### src/rtl/alu_cmd_issuer.sv
// Command front-end for a combinational 4-bit ALU: accepts op commands, iterates them
// through the ALU with S fed back as A, and returns result/flags over a response handshake.
module alu_cmd_issuer #(
  parameter int DW    = 4,
  parameter int CNT_W = 4
) (
  input  logic             clk,
  input  logic             rst_n,
  input  logic             cmd_valid,
  output logic             cmd_ready,
  input  logic [1:0]       cmd_op,
  input  logic [DW-1:0]    cmd_a,
  input  logic [DW-1:0]    cmd_b,
  input  logic             cmd_use_acc,
  input  logic [CNT_W-1:0] cmd_rep,
  input  logic             acc_clr,
  output logic [DW-1:0]    alu_a,
  output logic [DW-1:0]    alu_b,
  output logic [1:0]       alu_op,
  input  logic [DW-1:0]    alu_s,
  input  logic             alu_cout,
  output logic             rsp_valid,
  input  logic             rsp_ready,
  output logic [DW-1:0]    rsp_data,
  output logic             rsp_cout,
  output logic             rsp_zero,
  output logic [CNT_W-1:0] rsp_ccnt
);

  typedef enum logic [1:0] {IDLE, EXEC, RESP} state_t;

  state_t           state, state_nxt;
  logic [DW-1:0]    acc;
  logic [CNT_W-1:0] remaining;
  logic [CNT_W-1:0] ccnt;
  logic             accept;
  logic             last_iter;
  logic             carry;

  function automatic logic [CNT_W-1:0] sat_inc(input logic [CNT_W-1:0] v, input logic inc);
    if (inc && (v != {CNT_W{1'b1}}))
      return v + {{(CNT_W-1){1'b0}}, 1'b1};
    return v;
  endfunction

  // Logic ops have no meaningful carry; only ADD/SUB (op[1]=1) propagate it.
  function automatic logic op_carry(input logic [1:0] op, input logic c);
    return op[1] & c;
  endfunction

  assign accept    = cmd_valid & cmd_ready;
  assign last_iter = (remaining == {{(CNT_W-1){1'b0}}, 1'b1});
  assign carry     = op_carry(alu_op, alu_cout);
  assign rsp_valid = (state == RESP);

  always_ff @(posedge clk or negedge rst_n) begin
    if (!rst_n) state <= IDLE;
    else        state <= state_nxt;
  end

  always_comb begin
    state_nxt = state;
    cmd_ready = 1'b0;
    case (state)
      IDLE: begin
        cmd_ready = rst_n;
        if (cmd_valid) state_nxt = EXEC;
      end
      EXEC: if (last_iter) state_nxt = RESP;
      RESP: if (rsp_ready) state_nxt = IDLE;
      default: state_nxt = IDLE;
    endcase
  end

  always_ff @(posedge clk or negedge rst_n) begin
    if (!rst_n) begin
      acc       <= '0;
      alu_a     <= '0;
      alu_b     <= '0;
      alu_op    <= '0;
      remaining <= '0;
      ccnt      <= '0;
      rsp_data  <= '0;
      rsp_cout  <= 1'b0;
      rsp_zero  <= 1'b0;
      rsp_ccnt  <= '0;
    end else begin
      case (state)
        // Fetch: a same-edge clear wins over the accumulator read.
        IDLE: begin
          if (acc_clr) acc <= '0;
          if (accept) begin
            alu_a     <= cmd_use_acc ? (acc_clr ? '0 : acc) : cmd_a;
            alu_b     <= cmd_b;
            alu_op    <= cmd_op;
            remaining <= (cmd_rep == '0) ? {{(CNT_W-1){1'b0}}, 1'b1} : cmd_rep;
            ccnt      <= '0;
          end
        end
        // Iterate: ALU output settles within the cycle and is folded back as A.
        EXEC: begin
          acc       <= alu_s;
          alu_a     <= alu_s;
          ccnt      <= sat_inc(ccnt, carry);
          remaining <= remaining - {{(CNT_W-1){1'b0}}, 1'b1};
          if (last_iter) begin
            rsp_data <= alu_s;
            rsp_cout <= carry;
            rsp_zero <= (alu_s == '0);
            rsp_ccnt <= sat_inc(ccnt, carry);
          end
        end
        default: ;
      endcase
    end
  end

endmodule

### config.mk
export PLATFORM = ihp-sg13g2
export DESIGN_NAME = alu_cmd_issuer
export DESIGN_NICKNAME = d
export VERILOG_FILES = /design/src/rtl/alu_cmd_issuer.sv
export SDC_FILE = /design/constraint.sdc
export NUM_CORES = 1
export LEC_CHECK = 0
export BUFFER_PORTS_ARGS = -buffer_cell sg13g2_buf_4
export CAP_MARGIN = 30
export CORE_MARGIN = 20
export CORE_UTILIZATION = 29
export DETAILED_ROUTE_END_ITERATION = 7
export PLACE_DENSITY = 0.54
export SLEW_MARGIN = 15
export SYNTH_ARGS = -nofsm -noshare
export SYNTH_HDL_FRONTEND = slang
export SYNTH_SLANG_ARGS = --single-unit
### constraint.sdc
create_clock -name clk -period 1.3 [get_ports clk]
set_clock_uncertainty 0.1 [all_clocks]
set_input_delay 0.13 -clock clk [delete_from_list [all_inputs] [get_ports clk]]
set_output_delay 0.13 -clock clk [all_outputs]
set_load 0.05 [all_outputs]
### Word level (Yosys, flattened, before mapping)

Cells that the tools add are included.

| cells by class | value |
|---|---|
| add/subtract/negate cells | 2 |
| equality and inequality tests | 9 |
| multiplexer cells | 22 |
| bitwise operators | 2 |
| reduce and logical (&&, ||, !) cells | 10 |

Operator list:

| cell | number |
|---|---|
| 4-bit 2-to-1 mux | 9 |
| 4-bit case mux with 2 select lines | 4 |
| 4-bit zero test | 2 |
| 2-bit != test, second input constant | 4 |
| 2-bit 2-to-1 mux | 3 |
| 2-bit case mux with 3 select lines | 1 |
| 2-bit AND reduction | 3 |
| 3-bit AND reduction | 2 |
| 1-bit 2-to-1 mux | 5 |
| 4-bit by 1-bit adder with 4-bit output, second input constant | 1 |
| 4-bit by 1-bit == test with 1-bit output, second input constant | 1 |
| 4-bit != test, second input constant | 1 |
| 4-bit by 1-bit subtractor with 4-bit output, second input constant | 1 |
| 1-bit AND | 2 |
| 2-bit by 1-bit == test with 1-bit output, second input constant | 1 |
| 2-bit == test, second input constant | 1 |
| 2-bit zero test | 1 |
| 2-bit by 1-bit != test with 1-bit output, second input constant | 1 |
| 2-bit nonzero test | 1 |
| 1-bit logical AND | 1 |

| storage, ports and cells | value |
|---|---|
| flip-flop bits (word level) | 34 |
| input bits | 25 |
| output and inout bits | 22 |
| word-level logic and storage cells | 56 |

### Longest topological paths before layout

Gate-level depths: netlist of run 1.

| logic depth | value |
|---|---|
| depth in word-level cells | 6 |
| gate-level depth with buffers | 6 |
| depth with buffers taken out | 4 |

### Worst setup path before layout of run 1

OpenSTA, ideal clock, no wires.

| timing path | value |
|---|---|
| path kind | reg-to-reg |
| from | register alu_op[1] |
| to | register rsp_ccnt[2] |
| library setup time | 0.123 ns |
| arrival | 0.850 ns |
| setup slack | 0.226 ns |
| cell stages (with the launch flop) | 5 |
| period minus slack after synthesis | 1.074 ns |
| cell sequence | dfrbpq_1 and4_1 nand2_1 mux2_1 mux2_1 |

| on the way | value |
|---|---|
| longest elaborated chain between the ends | 6 |

Ends and longest elaborated chain:

| element | line | source |
|---|---|---|
| start: declaration | 19 | `output logic [1:0] alu_op,` |
| start signal: assignment | 95 | `alu_op <= cmd_op;` |
| 1-bit AND | 48 | `return op[1] & c;` |
| 1-bit logical AND | 41 | `if (inc && (v != {CNT_W{1'b1}}))` |
| 1-bit 2-to-1 mux | 41 |  |
| 1-bit 2-to-1 mux | 106 | `if (last_iter) begin` |
| 1-bit 2-to-1 mux | 88 | `case (state)` |
| 4-bit 2-to-1 mux | 43 | `return v;` |
| end signal: assignment | 110 | `rsp_ccnt <= sat_inc(ccnt, carry);` |
| end: declaration | 27 | `output logic [CNT_W-1:0] rsp_ccnt` |

No other way between the ends. The select of a mux whose other input is x is not followed.
A chain may end at the register's enable or synchronous reset.

### Final worst setup path of run 1

| timing path | value |
|---|---|
| from | input port cmd_valid |
| to | register alu_b[3] |

| on the way | value |
|---|---|
| longest elaborated chain between the ends | 2 |

Ends and longest elaborated chain:

| element | line | source |
|---|---|---|
| start: declaration | 9 | `input logic cmd_valid,` |
| 1-bit AND | 51 | `assign accept = cmd_valid & cmd_ready;` |
| 2-bit AND reduction (no line) | -- |  |
| end signal: assignment | 94 | `alu_b <= cmd_b;` |
| end: declaration | 18 | `output logic [DW-1:0] alu_b,` |

No other way between the ends.

==> results.txt, run 1 <==
Status: complete, no violations
Worst-path clk slew: 40 ps
CTS H-tree lvls: 3
Antenna violations before repair: 0
Tapcells: 0
Max-fanout violation count: 0
Sink Count: 34
WL final: 6143 µm
Cell variety after synth: 23
Share of cells above drive strength 1: 24.37%
Nets: 259
Overall Global Routing Usage: 4.505%
Grt peak-use layer: Metal2
Antenna cells: 0
Crit end category: flip-flop
DR iter-0 viols: 43
Vias in the first global route: 1489
Die ar.: 0.01968 mm²
Crit share post-route: 95.35%
Synthesis-stage register bit count: 34
Final instance area: 0.003957 mm²
Row cnt: 25
First drt pass iteration count: 4
Crit-path max FO: 7
Hold_buf cts: 9
Dominant synthesized flop cell: dfrbpq_1
RSZ-0062 raised after global routing: no
Clock Latency Late Sink: 220 ps
LEAKAGE: 365.8 nW
Count leader, synth: dfrbpq_1
Slew Limit Fails: 0
Final HPWL DP: 4770 µm
Initial Util: 30.90%
Seq/Total Area, Yosys: 57.14%
Post-synth top area share: 57.14%
Grt Metal2 use: 11.43%
CP required: 1310 ps
I/O Buffers: 46
Average wire per standard cell: 25.81 µm
Commonest cells in the netlist: dfrbpq_1, a22oi_1, mux2_1, o21ai_1, inv_1
Highest Clock Rate: 806.7 MHz
GRT Metal4 Usage: 0%
CTS resizes: 0
CTS tree: built
Via density: 5.731
Post-route ant nets: 0
Top Ports: 47
Pin count of the biggest net entering global routing: 9
Period minus WS final: 1240 ps
# DRC: 0
Kind of critical path: input port to flip-flop
Setup TNS: 0 ps
Worst IR Drop VDD: 0.01027 V
First-pass GRT wire length: 9525 µm
Number of setup violations in the final report: 0
Placed inst area: 0.003614 mm²
Die X-Extent: 140.3 µm
Core area: 0.009435 mm²
CTS Root Cell: buf_4
Post-CTS Setup Inserts: 0
GRT overflow: 0
Largest cells by area after synthesis: dfrbpq_1, mux2_1, a22oi_1
Maxcap violations: 0
Die Y: 140.3 µm
Startpoint types: input port
Final Hold Fails: 0
Global placer's final weighted congestion: 0.4927
Yosys warns: 1
CTS Buf Count: 9
Worst EP arrival: 1240 ps
Syn_nets: 183
Worst min path class: input port to flip-flop
Gate count of the mapped netlist: 158
Worst-margin pin slew: 239.8 ps
Cell Area, Synth: 0.002916 mm²
Total number of vias: 1364
Max clock buf depth: 2
Area grow syn2layout: 35.72%
Power Dens Cells: 1124 mW/mm²
Rel. slew slack: 90.44%
Tot Pwr: 4.447 mW
Area leader, netlist: dfrbpq_1
Metal3 usage in global routing: 7.109%
Mean Syn Cell Area: 18.45 µm²
==> where the power goes <==
group | internal, mW | total, mW | switching, mW
sequential | 2.07 | 2.27 | 0.205
clock | 0.267 | 0.519 | 0.252
combinational | 0.697 | 1.66 | 0.960
==> routing by layer <==
layer   vias to the layer above  wire length (µm)
Metal4                        0                23
Metal5                        -                 0
Metal3                        8              2764
Metal1                      744                 -
Metal2                      612              3355
==> stage by stage <==
| step | util, % | hold slack [ps] | cells | setup WS, ps |
|---|---|---|---|---|
| after floorplan | - | 111.7 | 158 | 226.2 |
| after global placement | 38.31 | 180.7 | 212 | 156.0 |
| after detailed placement | 38.31 | 186.5 | 212 | 149.6 |
| after CTS | 41.60 | 0.6025 | 236 | 50.25 |
| after global routing | 41.94 | 0.3213 | 238 | 1.343 |
| final | 41.94 | 11.75 | 238 | 60.43 |
==> path summary, 6_finish.rpt <==
path                       startpoint     endpoint  slack [ps]  cells past startpoint
setup / recovery            cmd_valid     alu_b[3]          60                      6
min in group asynchronous       rst_n  rsp_ccnt[0]          20                      1
hold reg to reg              rsp_cout     rsp_cout         190                      2
setup reg to reg             state[0]     alu_a[0]         150                      5
max in group asynchronous       rst_n     alu_a[0]         540                      3
hold / removal               alu_s[3]  rsp_data[3]          10                      2
==> layout make-up <==
type / count / area [µm²]
timing repair buffer: 72 / 958.0
clock inverter: 6 / 32.66
inverter: 14 / 76.20
clock buffer: 9 / 130.6
multi-input combinational: 103 / 1094
sequential: 34 / 1666
fill: 592 / 5478
==> sequential cells by signal (all words and copies together) (netlist names) <==
| name | cells |
|---|---|
| acc | 4 |
| rsp_cout | 1 |
| rsp_ccnt | 4 |
| alu_a | 4 |
| remaining | 4 |
| alu_op | 2 |
| ccnt | 4 |
| state | 2 |
| rsp_data | 4 |
| alu_b | 4 |
| rsp_zero | 1 |
==> layout by cell type (no fill, tap or decap), types with 2 or more instances in the layout <==
cell type      count
nand4_1            2
nor2b_1            3
inv_1             20
nor3_1             5
nand3_1            8
a22oi_1           17
and2_1             2
a21oi_1            7
nand2b_1           4
nand2_1           13
dfrbpq_1          34
dlygate4sd3_1     11
a21o_1             2
nor2_1             6
buf_1             14
buf_4             55
o21ai_1           15
mux2_1            15
==> cells by family (layout without fill, tap and decap cells) <==
family	Yosys count	in the layout	synth area share [%]
AND/OR/NAND/NOR	46	46	13.63
flip-flops	34	34	57.14
multiplexers	15	15	9.336
AO/OA/AOI/OAI	42	42	14.54
buffers and inverters	21	101	5.353
==> worst max-delay path: stages <==
cell	delay, ps
dlygate4sd3_1	360
buf_4	100
nor2b_1	150
and2_1	170
buf_2	160
mux2_1	180
Power figures use the tool's default switching activity.
==> inputs of run 2 (changes only) <==
--- a/config.mk
+++ b/config.mk
@@ -11,6 +11,7 @@
 export CORE_UTILIZATION = 29
 export DETAILED_ROUTE_END_ITERATION = 7
 export PLACE_DENSITY = 0.54
+export REMOVE_ABC_BUFFERS = 1
 export SLEW_MARGIN = 15
 export SYNTH_ARGS = -nofsm -noshare
 export SYNTH_HDL_FRONTEND = slang
==> results.txt, run 2 (synthesized netlist as in run 1, its figures left out) <==
CTS H-tree lvls: 3
Antenna cells: 0
Net Switching: 1.441 mW
Worst-path clk slew: 40 ps
CP required: 1070 ps
Worst EP arrival: 910 ps
Vias in the first global route: 1500
Comb power frac: 37.4%
Die X-Extent: 140.3 µm
Seq. cell area: 0.001666 mm²
Status: complete, no violations
Area grow syn2layout: 35.47%
Kind of critical path: flip-flop to output pin
Worst IR Drop VDD: 0.01001 V
Highest Clock Rate: 873.5 MHz
Hold path startpoint: alu_s[2]
Die ar.: 0.01968 mm²
# DRC: 0
Final HPWL DP: 4821 µm
First drt pass iteration count: 4
Total number of vias: 1399
CTS resizes: 0
Power Dens Cells: 1133 mW/mm²
Max-fanout violation count: 0
Worst min path class: input port to flip-flop
Slew Limit Fails: 0
Average wire per standard cell: 26.64 µm
GRT overflow: 0
First-pass GRT wire length: 9734 µm
Nets: 258
Rel. slew slack: 90.40%
Share of cells above drive strength 1: 25.32%
Inst Count DP: 213
Clock share of power: 11.8%
Clock Latency Late Sink: 230 ps
LEAKAGE: 365.8 nW
CTS Buf Count: 9
Startpoint types: flip-flop
WL final: 6314 µm
RSZ-0062 raised after global routing: no
Row cnt: 25
DR iter-0 viols: 57
Period minus WS final: 1145 ps
Die Y: 140.3 µm
CTS Root Cell: buf_4
Tapcells: 0
Via density: 5.903
I/O Buffers: 46
Net Sw Frac: 32.20%
Antenna violations before repair: 0
Worst-margin pin slew: 240.7 ps
Commonest non-fill, non-tap cell in the layout: buf_4
Crit end category: output pin
Initial Util: 30.90%
Fill count: 593
Hold WS: 10.29 ps
Global placer's final weighted congestion: 0.5240
Sink Count: 34
Max clock buf depth: 2
Final Hold Fails: 0
Top Ports: 47
Tot Pwr: 4.475 mW
Post-route ant nets: 0
Internal power: 3.034 mW
Worst Setup SP: state[0]
Maxcap violations: 0
Pin count of the biggest net entering global routing: 9
Reg2reg start: state[0]
CTS tree: built
Crit share post-route: 88.06%
Sequential share of power: 50.8%
Overall Global Routing Usage: 4.572%
Number of setup violations in the final report: 0
Layout Cells excl Fill: 237
Core area: 0.009435 mm²
Most frequent cells in the layout: buf_4, dfrbpq_1, inv_1
Crit-path max FO: 7
Footprint of the multi-input gates: 0.001094 mm²
## run 2: cell count changes in the layout (fill, tap and decap cells not counted), sizes merged
cell,change
dlygate4sd3,-2
buf,+1
## run 2: power by group through the flow
stage	logic [mW]	clock network [mW]	registers, mW
after CTS	1.70	0.548	2.28
after floorplan	0.577	0	2.73
after detailed placement	1.67	0	2.29
after global placement	1.66	0	2.30
final	1.67	0.529	2.27
after global routing	1.81	0.580	2.31
## run 2: layer usage
layer,GRT usage [%],routed length (µm),up-vias
Metal5,0,0,-
Metal2,11.17,3419,647
Metal4,0,17,0
Metal1,-,-,745
Metal3,7.541,2877,7
## run 2: area by class of cell
| cell class | count | area share [%] |
|---|---|---|
| sequential | 34 | 42.17 |
| timing repair buffer | 71 | 24.07 |
| inverter | 14 | 1.929 |
| multi-input combinational | 103 | 27.70 |
| clock buffer | 9 | 3.307 |
| clock inverter | 6 | 0.8268 |
## run 2: worst max-delay path: stages, from the launching register on
cell,delay (ps)
dfrbpq_1,230
inv_1,140
nand2_1,100
nor2_1,80
buf_4,140
## run 2: final timing paths
path,cells after the start,slack (ps),end
max reg2reg,5,170,alu_a[1]
min in group asynchronous,2,190,ccnt[1]
max,4,160,cmd_ready
min,3,10,acc[2]
max in group asynchronous,3,690,alu_b[1]
min reg2reg,2,190,rsp_cout
## run 2: timing repair
action,4_1_cts,5_1_grt
endpoints found under the setup margin,0,0
hold buffers,9,0
setup buffers,0,0
hold endpoints to repair,9,0
## run 2: through the flow
step	util, %	worst slack, ps	cell area, µm²	TNS, ps
2_1_floorplan	-	-114.5	2836	-782.0
3_3_place_gp	38.58	226.4	3640	0
3_5_place_dp	38.58	185.7	3640	0
4_1_cts	41.87	136.7	3950	0
5_1_grt	41.87	65.46	3950	0
6_report	41.87	155.2	3950	0
==> inputs of run 3 (changes only) <==
--- a/config.mk
+++ b/config.mk
@@ -10,6 +10,7 @@
 export CORE_MARGIN = 20
 export CORE_UTILIZATION = 29
 export DETAILED_ROUTE_END_ITERATION = 7
+export HOLD_SLACK_MARGIN = 0.05
 export PLACE_DENSITY = 0.54
 export REMOVE_ABC_BUFFERS = 1
 export SLEW_MARGIN = 15
==> constraint.sdc (replaced) <==
create_clock -name clk -period 1.2 [get_ports clk]
set_clock_uncertainty 0.1 [all_clocks]
set_input_delay 0.12 -clock clk [delete_from_list [all_inputs] [get_ports clk]]
set_output_delay 0.12 -clock clk [all_outputs]
set_load 0.05 [all_outputs]
==> results.txt, run 3 (synthesized netlist as in run 1, its figures left out) <==
Period minus WS final: 1136 ps
CP max-delay cell: dlygate4sd3_1
# DRC: 0
Hold WS: 89.93 ps
Rel. slew slack: 90.60%
Max clock buf depth: 2
Initial Util: 30.90%
Nets: 272
Share of cells above drive strength 1: 24.30%
Placed inst area: 0.003651 mm²
Worst-path clk slew: 40 ps
Commonest non-fill, non-tap cell in the layout: buf_4
Die ar.: 0.01968 mm²
Final Hold Fails: 0
Row cnt: 25
Number of setup violations in the final report: 0
Sink Count: 34
I/O Buffers: 46
Clock Latency Late Sink: 220 ps
Die Y: 140.3 µm
Worst EP arrival: 1140 ps
Highest Clock Rate: 879.9 MHz
Most frequent cells in the layout: buf_4, dfrbpq_1, dlygate4sd3_1
GRT overflow: 0
Crit share post-route: 94.71%
Worst min path class: input port to flip-flop
CTS tree: built
Hold Path Cell Cnt: 4
LEAKAGE: 358.5 nW
Slew Limit Fails: 0
DR iter-0 viols: 40
Worst-margin pin slew: 235.6 ps
WL final: 6273 µm
Core area: 0.009435 mm²
Overall Global Routing Usage: 4.515%
CP required: 1200 ps
Crit-path cells: dlygate4sd3_1 > buf_4 > nor2b_1 > buf_1 > a21oi_2 > buf_1 > nand2_1 > o21ai_1
Status: complete, no violations
Via density: 5.681
Max-fanout violation count: 0
Average wire per standard cell: 24.99 µm
Power Dens Cells: 1170 mW/mm²
First drt pass iteration count: 4
Antenna violations before repair: 0
Pin count of the biggest net entering global routing: 9
Total number of vias: 1426
Antenna cells: 0
Startpoint types: input port
Top Ports: 47
Tapcells: 0
Kind of critical path: input port to flip-flop
Pre-CTS setup slack: 66.75 ps
Final HPWL DP: 4875 µm
Worst IR Drop VDD: 0.01155 V
Maxcap violations: 0
Final instance area: 0.004173 mm²
CTS Buf Count: 9
Crit end category: flip-flop
R2R depth: 6
First-pass GRT wire length: 9583 µm
Fin worst setup slack: 63.54 ps
Vias in the first global route: 1523
Area grow syn2layout: 43.12%
Worst path most repeated cell: buf_1
Global placer's final weighted congestion: 0.5207
CTS Root Cell: buf_4
Setup TNS: 0 ps
Worst path max stage delay: 360 ps
RSZ-0062 raised after global routing: no
Post-layout util: 44.23%
Fill count: 577
Post-route ant nets: 0
Die X-Extent: 140.3 µm
CTS H-tree lvls: 3
Crit-path max FO: 7
-- run 3: changes by cell type in the layout (fill, tap and decap cells not counted), sizes merged --
cell,change
buf,+2
dlygate4sd3,+12
-- run 3: timing repair --
action	CTS	global route
setup endpoints to repair	0	6
resized for setup	0	1
hold endpoints to repair	25	0
hold buffers	21	0
setup buffers	0	1
-- run 3: power by group --
part           total [mW]  switching [mW]  internal (mW)
registers            2.47           0.232           2.24
clock network       0.568           0.279          0.289
logic                1.84            1.05          0.793
-- run 3: path summary, 6_finish.rpt --
kind | start | to | slack [ps]
setup / recovery | cmd_valid | ccnt[2] | 60
hold / removal | cmd_rep[3] | remaining[0] | 90
setup reg to reg | state[0] | ccnt[2] | 90
hold reg to reg | rsp_cout | rsp_cout | 190
max in group asynchronous | rst_n | alu_a[1] | 360
min in group asynchronous | rst_n | ccnt[1] | 160
-- run 3: critical path: cells and delay by family --
family          cells  cell delay [ps]
compound gates      2              200
buf+inv             4              670
simple gates        2              140
-- run 3: area by class of cell --
cell class | instances | area, µm² | area share (%)
Sequential cell | 34 | 1666 | 39.91
Multi-Input combinational cell | 103 | 1094 | 26.22
Inverter | 14 | 76.20 | 1.826
Clock inverter | 6 | 32.66 | 0.7826
Clock buffer | 9 | 130.6 | 3.130
Timing Repair Buffer | 85 | 1174 | 28.13
-- run 3: metrics by stage --
step	total power [mW]	std cells
after floorplan	3.581	151
after global placement	4.294	214
after detailed placement	4.298	214
after CTS	4.923	250
after global routing	5.131	251
final	4.881	251
-- run 3: layer usage --
metal / routed length (µm) / track usage, %
Metal2: 3331 / 10.74
Metal5: 1 / 0
Metal3: 2840 / 7.559
Metal4: 100 / 0.1426
